[config.mk]
export PLATFORM = ihp-sg13g2
export DESIGN_NAME = card_dealer_flat
export DESIGN_NICKNAME = d
export VERILOG_FILES = /design/src/rtl/card_dealer_if.sv /design/src/rtl/card_dealer.sv /design/src/flat_wrapper.sv
export SDC_FILE = /design/constraint.sdc
export NUM_CORES = 1
export LEC_CHECK = 0
export ABC_AREA = 1
export BUFFER_PORTS_ARGS = -buffer_cell sg13g2_buf_2
export CAP_MARGIN = 10
export CORE_MARGIN = 22
export CORE_UTILIZATION = 38
export DETAILED_ROUTE_END_ITERATION = 10
export HOLD_SLACK_MARGIN = 0.08
export PLACE_DENSITY = 0.57
export REMOVE_ABC_BUFFERS = 1
export SLEW_MARGIN = 20
export SYNTH_ARGS = -nofsm -noshare
export SYNTH_HDL_FRONTEND = slang
export SYNTH_SLANG_ARGS = --single-unit
export TNS_END_PERCENT = 10
[constraint.sdc]
create_clock -name CLOCK_50 -period 1.61 [get_ports CLOCK_50]
set_clock_uncertainty 0.1 [all_clocks]
set_input_delay 0.161 -clock CLOCK_50 [delete_from_list [all_inputs] [get_ports CLOCK_50]]
set_output_delay 0.161 -clock CLOCK_50 [all_outputs]
set_load 0.01 [all_outputs]
[src/rtl/card_dealer_if.sv]
// Request/response bundle between the card dealer, its rng source and the game controller.
// master: the consumer that requests cards; slave: the dealer itself.
interface card_dealer_if;
  logic [5:0] rand_val;
  logic       deal_req;
  logic       shuffle;
  logic       card_valid;
  logic [3:0] card_rank;
  logic [1:0] card_suit;
  logic [3:0] card_points;
  logic [5:0] cards_left;
  logic       deck_empty;
  logic       busy;

  modport master (
    output rand_val, deal_req, shuffle,
    input  card_valid, card_rank, card_suit, card_points, cards_left, deck_empty, busy
  );

  modport slave (
    input  rand_val, deal_req, shuffle,
    output card_valid, card_rank, card_suit, card_points, cards_left, deck_empty, busy
  );
endinterface

[src/rtl/card_dealer.sv]
// Deals cards without replacement from one 52-card deck, drawing entropy from rand_val.
// Rejects samples >= 52 and resolves collisions by linear probing with wrap at 51.
module card_dealer #(
  parameter logic [3:0] ACE_POINTS  = 4'd11,
  parameter logic [3:0] FACE_POINTS = 4'd10
) (
  input  logic          CLOCK_50,
  input  logic          resetn,
  card_dealer_if.slave  bus
);

  typedef enum logic [1:0] {IDLE, SAMPLE, PROBE} state_t;

  state_t      state_reg;
  logic [51:0] used_reg;
  logic [5:0]  idx_reg;
  logic [5:0]  cards_left_reg;
  logic        deck_empty_reg;
  logic        busy_reg;
  logic        card_valid_reg;
  logic [3:0]  card_rank_reg;
  logic [1:0]  card_suit_reg;
  logic [3:0]  card_points_reg;

  logic [5:0]  suit_base;
  logic [1:0]  suit_dec;
  logic [3:0]  rank_dec;
  logic [3:0]  points_dec;
  logic [5:0]  idx_wrap;
  logic        slot_used;

  // Suit/rank split by comparing against the suit boundaries instead of dividing.
  always_comb begin
    suit_dec  = 2'd0;
    suit_base = 6'd0;
    if (idx_reg >= 6'd39) begin
      suit_dec  = 2'd3;
      suit_base = 6'd39;
    end else if (idx_reg >= 6'd26) begin
      suit_dec  = 2'd2;
      suit_base = 6'd26;
    end else if (idx_reg >= 6'd13) begin
      suit_dec  = 2'd1;
      suit_base = 6'd13;
    end
    rank_dec = 4'(idx_reg - suit_base) + 4'd1;
    if (rank_dec == 4'd1) begin
      points_dec = ACE_POINTS;
    end else if (rank_dec >= 4'd11) begin
      points_dec = FACE_POINTS;
    end else begin
      points_dec = rank_dec;
    end
    idx_wrap  = (idx_reg == 6'd51) ? 6'd0 : idx_reg + 6'd1;
    slot_used = used_reg[idx_reg];
  end

  always_ff @(posedge CLOCK_50 or negedge resetn) begin
    if (!resetn) begin
      state_reg       <= IDLE;
      used_reg        <= '0;
      idx_reg         <= '0;
      cards_left_reg  <= 6'd52;
      deck_empty_reg  <= 1'b0;
      busy_reg        <= 1'b0;
      card_valid_reg  <= 1'b0;
      card_rank_reg   <= '0;
      card_suit_reg   <= '0;
      card_points_reg <= '0;
    end else begin
      card_valid_reg <= 1'b0;
      // Shuffle wins over everything, including an in-flight draw.
      if (bus.shuffle) begin
        state_reg      <= IDLE;
        used_reg       <= '0;
        cards_left_reg <= 6'd52;
        deck_empty_reg <= 1'b0;
        busy_reg       <= 1'b0;
      end else begin
        case (state_reg)
          IDLE: begin
            if (bus.deal_req && !deck_empty_reg) begin
              state_reg <= SAMPLE;
              busy_reg  <= 1'b1;
            end
          end
          SAMPLE: begin
            if (bus.rand_val < 6'd52) begin
              idx_reg   <= bus.rand_val;
              state_reg <= PROBE;
            end
          end
          PROBE: begin
            if (!slot_used) begin
              used_reg[idx_reg] <= 1'b1;
              cards_left_reg    <= cards_left_reg - 6'd1;
              deck_empty_reg    <= (cards_left_reg == 6'd1);
              card_rank_reg     <= rank_dec;
              card_suit_reg     <= suit_dec;
              card_points_reg   <= points_dec;
              card_valid_reg    <= 1'b1;
              busy_reg          <= 1'b0;
              state_reg         <= IDLE;
            end else begin
              idx_reg <= idx_wrap;
            end
          end
          default: state_reg <= IDLE;
        endcase
      end
    end
  end

  assign bus.card_valid  = card_valid_reg;
  assign bus.card_rank   = card_rank_reg;
  assign bus.card_suit   = card_suit_reg;
  assign bus.card_points = card_points_reg;
  assign bus.cards_left  = cards_left_reg;
  assign bus.deck_empty  = deck_empty_reg;
  assign bus.busy        = busy_reg;

endmodule

[src/flat_wrapper.sv]
// flat-port wrapper written by rule: the top's interface ports become plain ports
module card_dealer_flat 
#(
  parameter logic [3:0] ACE_POINTS  = 4'd11,
  parameter logic [3:0] FACE_POINTS = 4'd10
)
  (CLOCK_50, resetn, bus_rand_val, bus_deal_req, bus_shuffle, bus_card_valid, bus_card_rank, bus_card_suit, bus_card_points, bus_cards_left, bus_deck_empty, bus_busy);
  card_dealer_if bus_i ();
  input  logic CLOCK_50;
  input  logic resetn;
  input wire logic [$bits(bus_i.rand_val)-1:0] bus_rand_val;
  input wire logic [$bits(bus_i.deal_req)-1:0] bus_deal_req;
  input wire logic [$bits(bus_i.shuffle)-1:0] bus_shuffle;
  output wire logic [$bits(bus_i.card_valid)-1:0] bus_card_valid;
  output wire logic [$bits(bus_i.card_rank)-1:0] bus_card_rank;
  output wire logic [$bits(bus_i.card_suit)-1:0] bus_card_suit;
  output wire logic [$bits(bus_i.card_points)-1:0] bus_card_points;
  output wire logic [$bits(bus_i.cards_left)-1:0] bus_cards_left;
  output wire logic [$bits(bus_i.deck_empty)-1:0] bus_deck_empty;
  output wire logic [$bits(bus_i.busy)-1:0] bus_busy;
  assign bus_i.rand_val = bus_rand_val;
  assign bus_i.deal_req = bus_deal_req;
  assign bus_i.shuffle = bus_shuffle;
  assign bus_card_valid = bus_i.card_valid;
  assign bus_card_rank = bus_i.card_rank;
  assign bus_card_suit = bus_i.card_suit;
  assign bus_card_points = bus_i.card_points;
  assign bus_cards_left = bus_i.cards_left;
  assign bus_deck_empty = bus_i.deck_empty;
  assign bus_busy = bus_i.busy;
  card_dealer #(.ACE_POINTS(ACE_POINTS), .FACE_POINTS(FACE_POINTS)) u_core (.CLOCK_50(CLOCK_50), .resetn(resetn), .bus(bus_i));
endmodule
# Word-level counts from Yosys, hierarchy flattened
# Cells that the tools add are included.
# word_totals
reg_bits,79
latchBits,0
ram_bits,0
romBits,0
in_bits,10
output_inout_bits,19
wordCells,84
n_memories,0
# classes
addsub,4
mul,0
div,0
order_cmp,7
n_eq_ne,11
shift,0
mux,37
bitwise,3
reduce_logical,12
# ops
cell,n
$mux 52,3
$or 52x52->52,1
$mux 6,6
$mux 4,5
$mux 1,12
$mux 2,6
$pmux 6 s2,1
$reduce_and 3->1,3
$lt 6x7->1 const B,1
$add 6x1->6 const B,1
$bmux 1 s6,1
$demux 1 s6,1
$eq 6x1->1 const B,1
$eq 6x6->1 const B,1
$ge 6x1->1 const B,1
$ge 6x4->1 const B,1
$ge 6x5->1 const B,1
$ge 6x6->1 const B,1
$lt 6x6->1 const B,1
$ne 3x2->1 const B,2
$pmux 2 s3,1
$sub 6x1->6 const B,1
$add 4x1->4 const B,1
$eq 4x1->1 const B,1
other kinds (16),20

# Longest topological paths before layout
# Gate-level depths: netlist of the first run.
# depth
word_depth,9
ltp_mapped,18
mapped_depth_nobuf,15

# Worst setup path before layout of the first run
# No wires, ideal clock.
# synth_timing
path_kind,flip-flop to flip-flop
startpoint,register u_core.idx_reg[0]
endpoint,"register u_core.card_points_reg[0], in the netlist u_core.bus.card_points[0]"
setup_time_ps,119
arrival_time_ps,1281
required_ps,1391
slack_ps,110
path_stages_with_launch,15
path_buffers,2
synth_period_minus_slack_ps,1500
cell_sequence,dfrbpq_1 buf_16 nand2_2 nor2_2 buf_8 nand2_2 and2_2 nand2_1 xnor2_1 xor2_1 inv_1 xnor2_1 nand2_1 nand2_1 nand2_1
# synth_between
elab_chain_len,9
elab_cells_between_ends,16
cone_classes,2 x add/sub; 4 x order compare; 1 x eq/ne; 7 x mux; 1 x bitwise; 1 x reduce/logical
# synth_rtl
item,line_no,text
"start, declared",card_dealer.sv:16,logic [5:0] idx_reg;
"start signal, assigned",card_dealer.sv:89,idx_reg <= bus.rand_val;
"start signal, assigned",card_dealer.sv:105,idx_reg <= idx_wrap;
$ge 6x4->1,card_dealer.sv:42,end else if (idx_reg >= 6'd13) begin
$mux 4,card_dealer.sv:42,
$mux 4,card_dealer.sv:39,end else if (idx_reg >= 6'd26) begin
$mux 4,card_dealer.sv:36,if (idx_reg >= 6'd39) begin
$sub 4x4->4,card_dealer.sv:46,rank_dec = 4'(idx_reg - suit_base) + 4'd1;
$add 4x1->4,card_dealer.sv:46,
$ge 4x4->1,card_dealer.sv:49,end else if (rank_dec >= 4'd11) begin
$mux 4,card_dealer.sv:49,
$mux 4,card_dealer.sv:47,if (rank_dec == 4'd1) begin
"end signal, assigned",card_dealer.sv:100,card_points_reg <= points_dec;
"end, declared",card_dealer.sv:23,logic [3:0] card_points_reg;
# Several ways; a longest one is shown, not always the timed one. The select of a mux whose other input is x is not followed.
# A chain may end at the register's enable or synchronous reset.

# Worst setup path after layout of the first run
# layout_timing
startpoint,register u_core.idx_reg[2]
endpoint,register u_core.used_reg[12]
# layout_between
elab_chain_len,8
elab_cells_between_ends,13
cone_classes,2 x order compare; 1 x eq/ne; 7 x mux; 1 x bitwise; 2 x reduce/logical
# layout_rtl
item,line_no,text
$lt 6x7->1 (not written as such) / $ge 6x1->1 (equally long branches),card_dealer.sv:95,used_reg[idx_reg] <= 1'b1;
$logic_and 1x1->1 (not written as such),card_dealer.sv:95,
$mux 1 (not written as such),card_dealer.sv:95,
$demux 1 s6,card_dealer.sv:95,
$or 52x52->52 (no source line),n/a,
$mux 52,card_dealer.sv:94,if (!slot_used) begin
$mux 52,card_dealer.sv:80,case (state_reg)
$mux 52,card_dealer.sv:73,if (bus.shuffle) begin
"end signal, assigned",card_dealer.sv:61,used_reg <= '0;
"end signal, assigned",card_dealer.sv:75,used_reg <= '0;
"end signal, assigned by index",card_dealer.sv:95,
"end, declared",card_dealer.sv:15,logic [51:0] used_reg;
# Several ways; a longest one is shown, not always the timed one. The select of a mux whose other input is x is not followed.

==> qor.yml, run 1 <==
clocking:
  htreeDepth: 4
  clock-sinks: 79
  insertion_delay_ns: 0.29
  cts_tree: "built"
  cts_buffer_depth: 2
  numCtsBuffers: 17
  clkSlewWorstSetupHoldPaths_ns: 0.03
  cts_root_buffer: "buf_8"
sta:
  hold_viol: 0
  fin_crit_ns: 1.85
  worst_pin_slew_ns: 0.266
  rsz0062_at_grt: "true"
  fin_crit_sh: 1.15
  slew_violations: 0
  max_freq_mhz: 540
  final.setup.worst_slack_ns: -0.243
  drv_fanout: 1
  hold-worst-slack_ns: 0.183
  setup_viol: 78
  slew_headroom: 0.894
die:
  core_mm2: 0.0201
  dieArea_mm2: 0.0353
  die_h_um: 188
  rows: 37
  io_pins: 29
  num_tap_cells: 0
  die_w_um: 188
  initial_core_util: 0.392
routing:
  vias: 3986
  firstDrtPassIters: 4
  route.metal3.wl_um: 7470
  drtAntennaViolNets: 0
  drt-total-wl_um: 16500
  wl_metal2_um: 8750
  drcViolationCount: 0
  drt-vias-per-instance: 5.80
  routed-wl-metal4_um: 304
  drt_iter0_markers: 200
  wl_per_cell_um: 24.1
critical_path:
  worstReg2RegStart: "u_core.idx_reg[2]"
  critPathKind: "reg2reg"
  required_ns: 1.68
  reg2reg_to: "u_core.used_reg[12]"
  cp-end-kind: "register"
  path_max_fanout: 8
  r2r_setup_slack_ns: -0.24
  rr_worst_depth: 17
  start_kind: "register"
  worstPathArrival_ns: 1.92
job:
  cap_violations: 0
synthesis:
  avgSynthCellArea_um2: 14.7
  synth_ff_type: "dfrbpq_1"
  synth_cells: 535
  synth_commonest_cells: "117 x nand2_1, 79 x dfrbpq_1, 74 x o21ai_1, 57 x inv_1, 41 x nor2_1"
  synth_top_area_cell: "dfrbpq_1"
  ys_warn_count: 1
  synth_area_leaders: "dfrbpq_1 49%, nand2_1 11%, o21ai_1 8.5%"
  yosysMostFrequentCell: "nand2_1"
  synth_area_mm2: 0.00788
  ys_ff_latch: 79
  synth_seq_area_share: 0.491
  yosysTopAreaCellShare: 0.491
  synth_cell_type_count: 32
final_layout:
  nFillCells: 1184
  seqCellArea_mm2: 0.00388
  drive_gt1_frac: 0.201
  multi_input_area_mm2: 0.00324
  final_nets: 698
  antenna_cells: 0
  final_cell_area_mm2: 0.00986
  largest_reg_flops: 52
  stdcell_count: 687
  syn_to_final_growth_pct: 25.2
power_and_ir_drop:
  p_leak_nw: 699
  power_frac_clock: 0.284
  seq_power_share: 0.416
  ir_worst_vdd_uv: 12100
  internal_power_mw: 5.45
  total_power_mw: 7.54
  p_comb_frac: 0.300
  power_density_mw_per_mm2: 765
  p_sw_frac: 0.277
  netSwitchingPower_mw: 2.09
run_status:
  status: "finished, violations left"
  violations: "fanout limit, setup timing"
global_routing:
  grtUsageTotal: 0.0638
  grt_max_degree: 17
  overflow: 0
  grt_pass1_vias: 4115
  antenna_found_initial: 0
  grt_pass1_wl_um: 26200
placement:
  placed_cells: 637
  place_ws_ns: -0.370
  dpl_cell_area_mm2: 0.00854
  io_buffer_count: 28
  hpwl_um: 12600
  place.gp.congestion: 0.503
min_path:
  min-delay-start: "u_core.used_reg[11]"
  whs_path_depth: 2
  min_to: "u_core.used_reg[11]"
  hold_path_class: "reg2reg"
[logic make-up after synthesis]
group           share of synthesized area
buf+inv                             0.106
xor+xnor                           0.0147
flops                               0.491
simple gates                        0.254
mux                               0.00461
compound gates                      0.129
[routing by layer]
metal,GRT usage,part of all wire
Metal2,0.155,0.53
Metal3,0.106,0.45
Metal4,0,0.018
Metal5,0,0
[power by group through the flow]
stage	Combinational [mW]	Sequential (mW)	Clock, mW
after CTS	2.20	3.13	2.17
after global routing	2.47	3.17	2.24
after detailed placement	2.00	3.16	0
after global placement	1.97	3.15	0
after floorplan	1.10	3.18	0
final	2.26	3.14	2.14
[cells in the final DEF, fill, tap and decap left out, types with 16 or more instances in the layout]
cell type | Yosys | routed
nand2_1 | 117 | 110
buf_1 | 8 | 89
dfrbpq_1 | 79 | 76
o21ai_1 | 74 | 74
inv_1 | 57 | 56
buf_2 | 2 | 45
nor2_1 | 41 | 38
nand3_1 | 32 | 32
a21oi_1 | 29 | 25
nand2_2 | 11 | 18
buf_16 | 1 | 16
[through the flow]
stage,setup TNS [ns],util
2_1_floorplan,-27.00,-
3_3_place_gp,-18.28,0.425
3_5_place_dp,-20.75,0.425
4_1_cts,-6.18,0.485
5_1_grt,-16.07,0.491
6_report,-9.01,0.491
[critical path, stage by stage (launching register included)]
cell and delay, ns:
dfrbpq_2 0.24, buf_8 0.10, nor3_2 0.04, buf_2 0.11, buf_2 0.09, nand2_2 0.03
o21ai_1 0.05, nor2_1 0.08, nand2_1 0.06, nand2_1 0.04, nand2_1 0.06, nor2_2 0.09
nand3_1 0.14, buf_8 0.12, nor2_2 0.15, buf_1 0.12, a21oi_2 0.05, nor2_1 0.05
[final cells by class]
cell class	instances	area share
clock buffer	17	0.0760
inverter	65	0.0414
multi-input combinational	363	0.329
sequential	79	0.393
timing repair buffer	162	0.160
clock inverter	1	0.000552
[how the worst max path moves through the flow]
stage	from	endpoint	slack, ns	cells past startpoint
final	u_core.idx_reg[2]	u_core.used_reg[12]	-0.24	17
after global routing	u_core.idx_reg[2]	u_core.used_reg[14]	-0.34	17
after CTS	u_core.idx_reg[2]	u_core.used_reg[8]	-0.17	16
after detailed placement	u_core.idx_reg[2]	u_core.idx_reg[5]	-0.37	14
after global placement	u_core.idx_reg[0]	u_core.idx_reg[1]	-0.36	15
after floorplan	u_core.idx_reg[2]	u_core.used_reg[36]	-0.68	13
[timing repair]
item                                   CTS  global route
pin swaps                               12            11
setup endpoints to repair               79            79
hold buffers                            10             0
gates resized for setup                 32            15
endpoints found under the hold margin   12             0
setup buffers                           15             8
Note: power is estimated with default switching activity, not from simulation.
==> run 2: changes to the inputs <==
--- a/config.mk
+++ b/config.mk
@@ -8,7 +8,7 @@
 export ABC_AREA = 1
 export BUFFER_PORTS_ARGS = -buffer_cell sg13g2_buf_2
 export CAP_MARGIN = 10
-export CORE_MARGIN = 22
+export CORE_MARGIN = 20
 export CORE_UTILIZATION = 38
 export DETAILED_ROUTE_END_ITERATION = 10
 export HOLD_SLACK_MARGIN = 0.08
==> run 2 against run 1 <==
  * The flow still finishes with violations (fanout limit, setup timing)
  * Clock power barely moved
  * Non-clock buffer count fell by 22
  * Combinational power barely moved
  * Critical endpoint is now u_core.used_reg[38]
  * Largest cell class unchanged
==> qor.yml, run 2 (synthesis results as in run 1) <==
run_status:
  status: "finished, violations left"
  violations: "fanout limit, setup timing"
critical_path:
  cp_top_family: "simple AND/OR/NAND/NOR gates"
  crit_buf_inv: 5
  r2r_setup_slack_ns: -0.14
  cp-end-kind: "register"
  reg2reg_to: "u_core.used_reg[38]"
  critPathKind: "reg2reg"
  rr_worst_depth: 15
  start_kind: "register"
  required_ns: 1.66
  critical_path.cell_chain: "inv_2 > nand2_2 > o21ai_1 > nor2_1 > nand2_1 > nand2_1 > nand2_2 > nor2_2 > nand3_1 > buf_4 > inv_4 > buf_8 > buf_16 > nand3_1 > o21ai_1"
  worstPathArrival_ns: 1.81
  critPathMaxStageDelay_ns: 0.25
  path_max_fanout: 8
  slowest_stage: "dfrbpq_1"
  worstReg2RegStart: "u_core.idx_reg[2]"
placement:
  place.gp.congestion: 0.511
  hpwl_um: 12300
  dpl_cell_area_mm2: 0.00856
  io_buffer_count: 28
sta:
  fin_crit_sh: 1.09
  hold_viol: 0
  hold-worst-slack_ns: 0.182
  drv_fanout: 1
  slew_violations: 0
  max_freq_mhz: 570
  final.setup.worst_slack_ns: -0.145
  setup_viol: 70
  worst_pin_slew_ns: 0.312
  fin_crit_ns: 1.75
  rsz0062_at_grt: "true"
  slew_headroom: 0.875
global_routing:
  grtUsageTotal: 0.0676
  grt_max_degree: 17
  grt_pass1_vias: 4213
  antenna_found_initial: 0
  overflow: 0
  grt_pass1_wl_um: 26100
final_layout:
  largest_reg_flops: 52
  multi_input_area_mm2: 0.00327
  nFillCells: 1186
  antenna_cells: 0
  final_cell_area_mm2: 0.00988
  drive_gt1_frac: 0.214
  seqCellArea_mm2: 0.00387
  final_cell_mix: "108 x nand2_1, 78 x dfrbpq_1, 74 x o21ai_1"
  final_nets: 676
  syn_to_final_growth_pct: 25.4
  mostFrequentLayoutCell: "nand2_1"
clocking:
  numCtsBuffers: 17
  cts_tree: "built"
  htreeDepth: 4
  cts_buffer_depth: 2
  insertion_delay_ns: 0.29
  cts_root_buffer: "buf_8"
  clock-sinks: 79
  clkSlewWorstSetupHoldPaths_ns: 0.03
die:
  io_pins: 29
  die_h_um: 184
  dieArea_mm2: 0.0339
  core_mm2: 0.0201
  initial_core_util: 0.392
  die_w_um: 184
  num_tap_cells: 0
  rows: 37
routing:
  wl_per_cell_um: 24.8
  routed-wl-metal4_um: 262
  drt_iter0_markers: 206
  wl_metal2_um: 8540
  drt-vias-per-instance: 5.92
  drt-total-wl_um: 16500
  drcViolationCount: 0
  drtAntennaViolNets: 0
  firstDrtPassIters: 4
  route.metal3.wl_um: 7660
  vias: 3935
power_and_ir_drop:
  netSwitchingPower_mw: 2.05
  ir_worst_vdd_uv: 15000
  p_leak_nw: 703
  p_comb_frac: 0.298
  internal_power_mw: 5.43
  power_frac_clock: 0.285
  power_density_mw_per_mm2: 757
  seq_power_share: 0.418
  p_sw_frac: 0.274
min_path:
  hold_path_class: "reg2reg"
  min_to: "u_core.used_reg[41]"
  whs_path_depth: 2
  min-delay-start: "u_core.used_reg[41]"
job:
  cap_violations: 0
## run 2: cell count changes in the layout (fill, tap and decap cells not counted), moves of 4 or more
cell,delta
buf_8,+9
buf_1,-24
a21oi_2,+4
a21oi_1,-4
buf_2,-8
## run 2: power groups by stage
stage	registers, mW	clock network (mW)	logic [mW]
3_3_place_gp	3.14	0	2.05
2_1_floorplan	3.18	0	1.10
3_5_place_dp	3.15	0	2.05
5_1_grt	3.14	2.23	2.46
4_1_cts	3.13	2.15	2.19
6_report	3.13	2.13	2.23
## run 2: repair_timing
action / in CTS / in global routing
setup buffers: 12 / 4
endpoints found under the setup margin: 77 / 79
pin swaps: 9 / 8
endpoints found under the hold margin: 12 / 0
hold buffers: 11 / 0
gates cloned: 0 / 0
gates resized for setup: 16 / 24
## run 2: metal layers
metal	up-vias	track usage	share of wire
Metal3	59	0.113	0.46
Metal1	2037	-	-
Metal4	4	0	0.016
Metal5	-	0	0.0018
Metal2	1835	0.162	0.52
## run 2: tightest hold or removal path, cell delays in order, from the launching register on
cell and delay (ns):
dfrbpq_1 0.18, a21oi_2 0.04, nor2_1 0.03
## run 2: layout make-up
class | count | area share
timing repair buffer | 140 | 0.161
sequential | 79 | 0.392
multi-input combinational | 363 | 0.331
clock inverter | 1 | 0.000551
clock buffer | 17 | 0.0758
inverter | 65 | 0.0400
## run 2: worst max-delay path by stage
stage	start	endpoint	depth (start not counted)
after floorplan	u_core.idx_reg[2]	u_core.used_reg[36]	13
after global placement	u_core.idx_reg[1]	u_core.bus.card_points[0]	15
after detailed placement	u_core.idx_reg[1]	u_core.bus.card_points[0]	15
after CTS	u_core.idx_reg[1]	u_core.idx_reg[1]	17
after global routing	u_core.idx_reg[1]	u_core.used_reg[38]	17
final	u_core.idx_reg[2]	u_core.used_reg[38]	15
## run 2: per-stage QoR
step                utilization  setup slack (ns)  TNS (ns)  std cells  power, mW
floorplan                     -            -0.685    -27.00        507       4.28
global placement          0.427            -0.265    -11.14        621       5.19
detailed placement        0.427            -0.248    -11.52        621       5.20
CTS                       0.484            -0.121     -4.93        662       7.46
global route              0.492            -0.276    -14.63        665       7.83
finish                    0.492            -0.145     -6.51        665       7.48
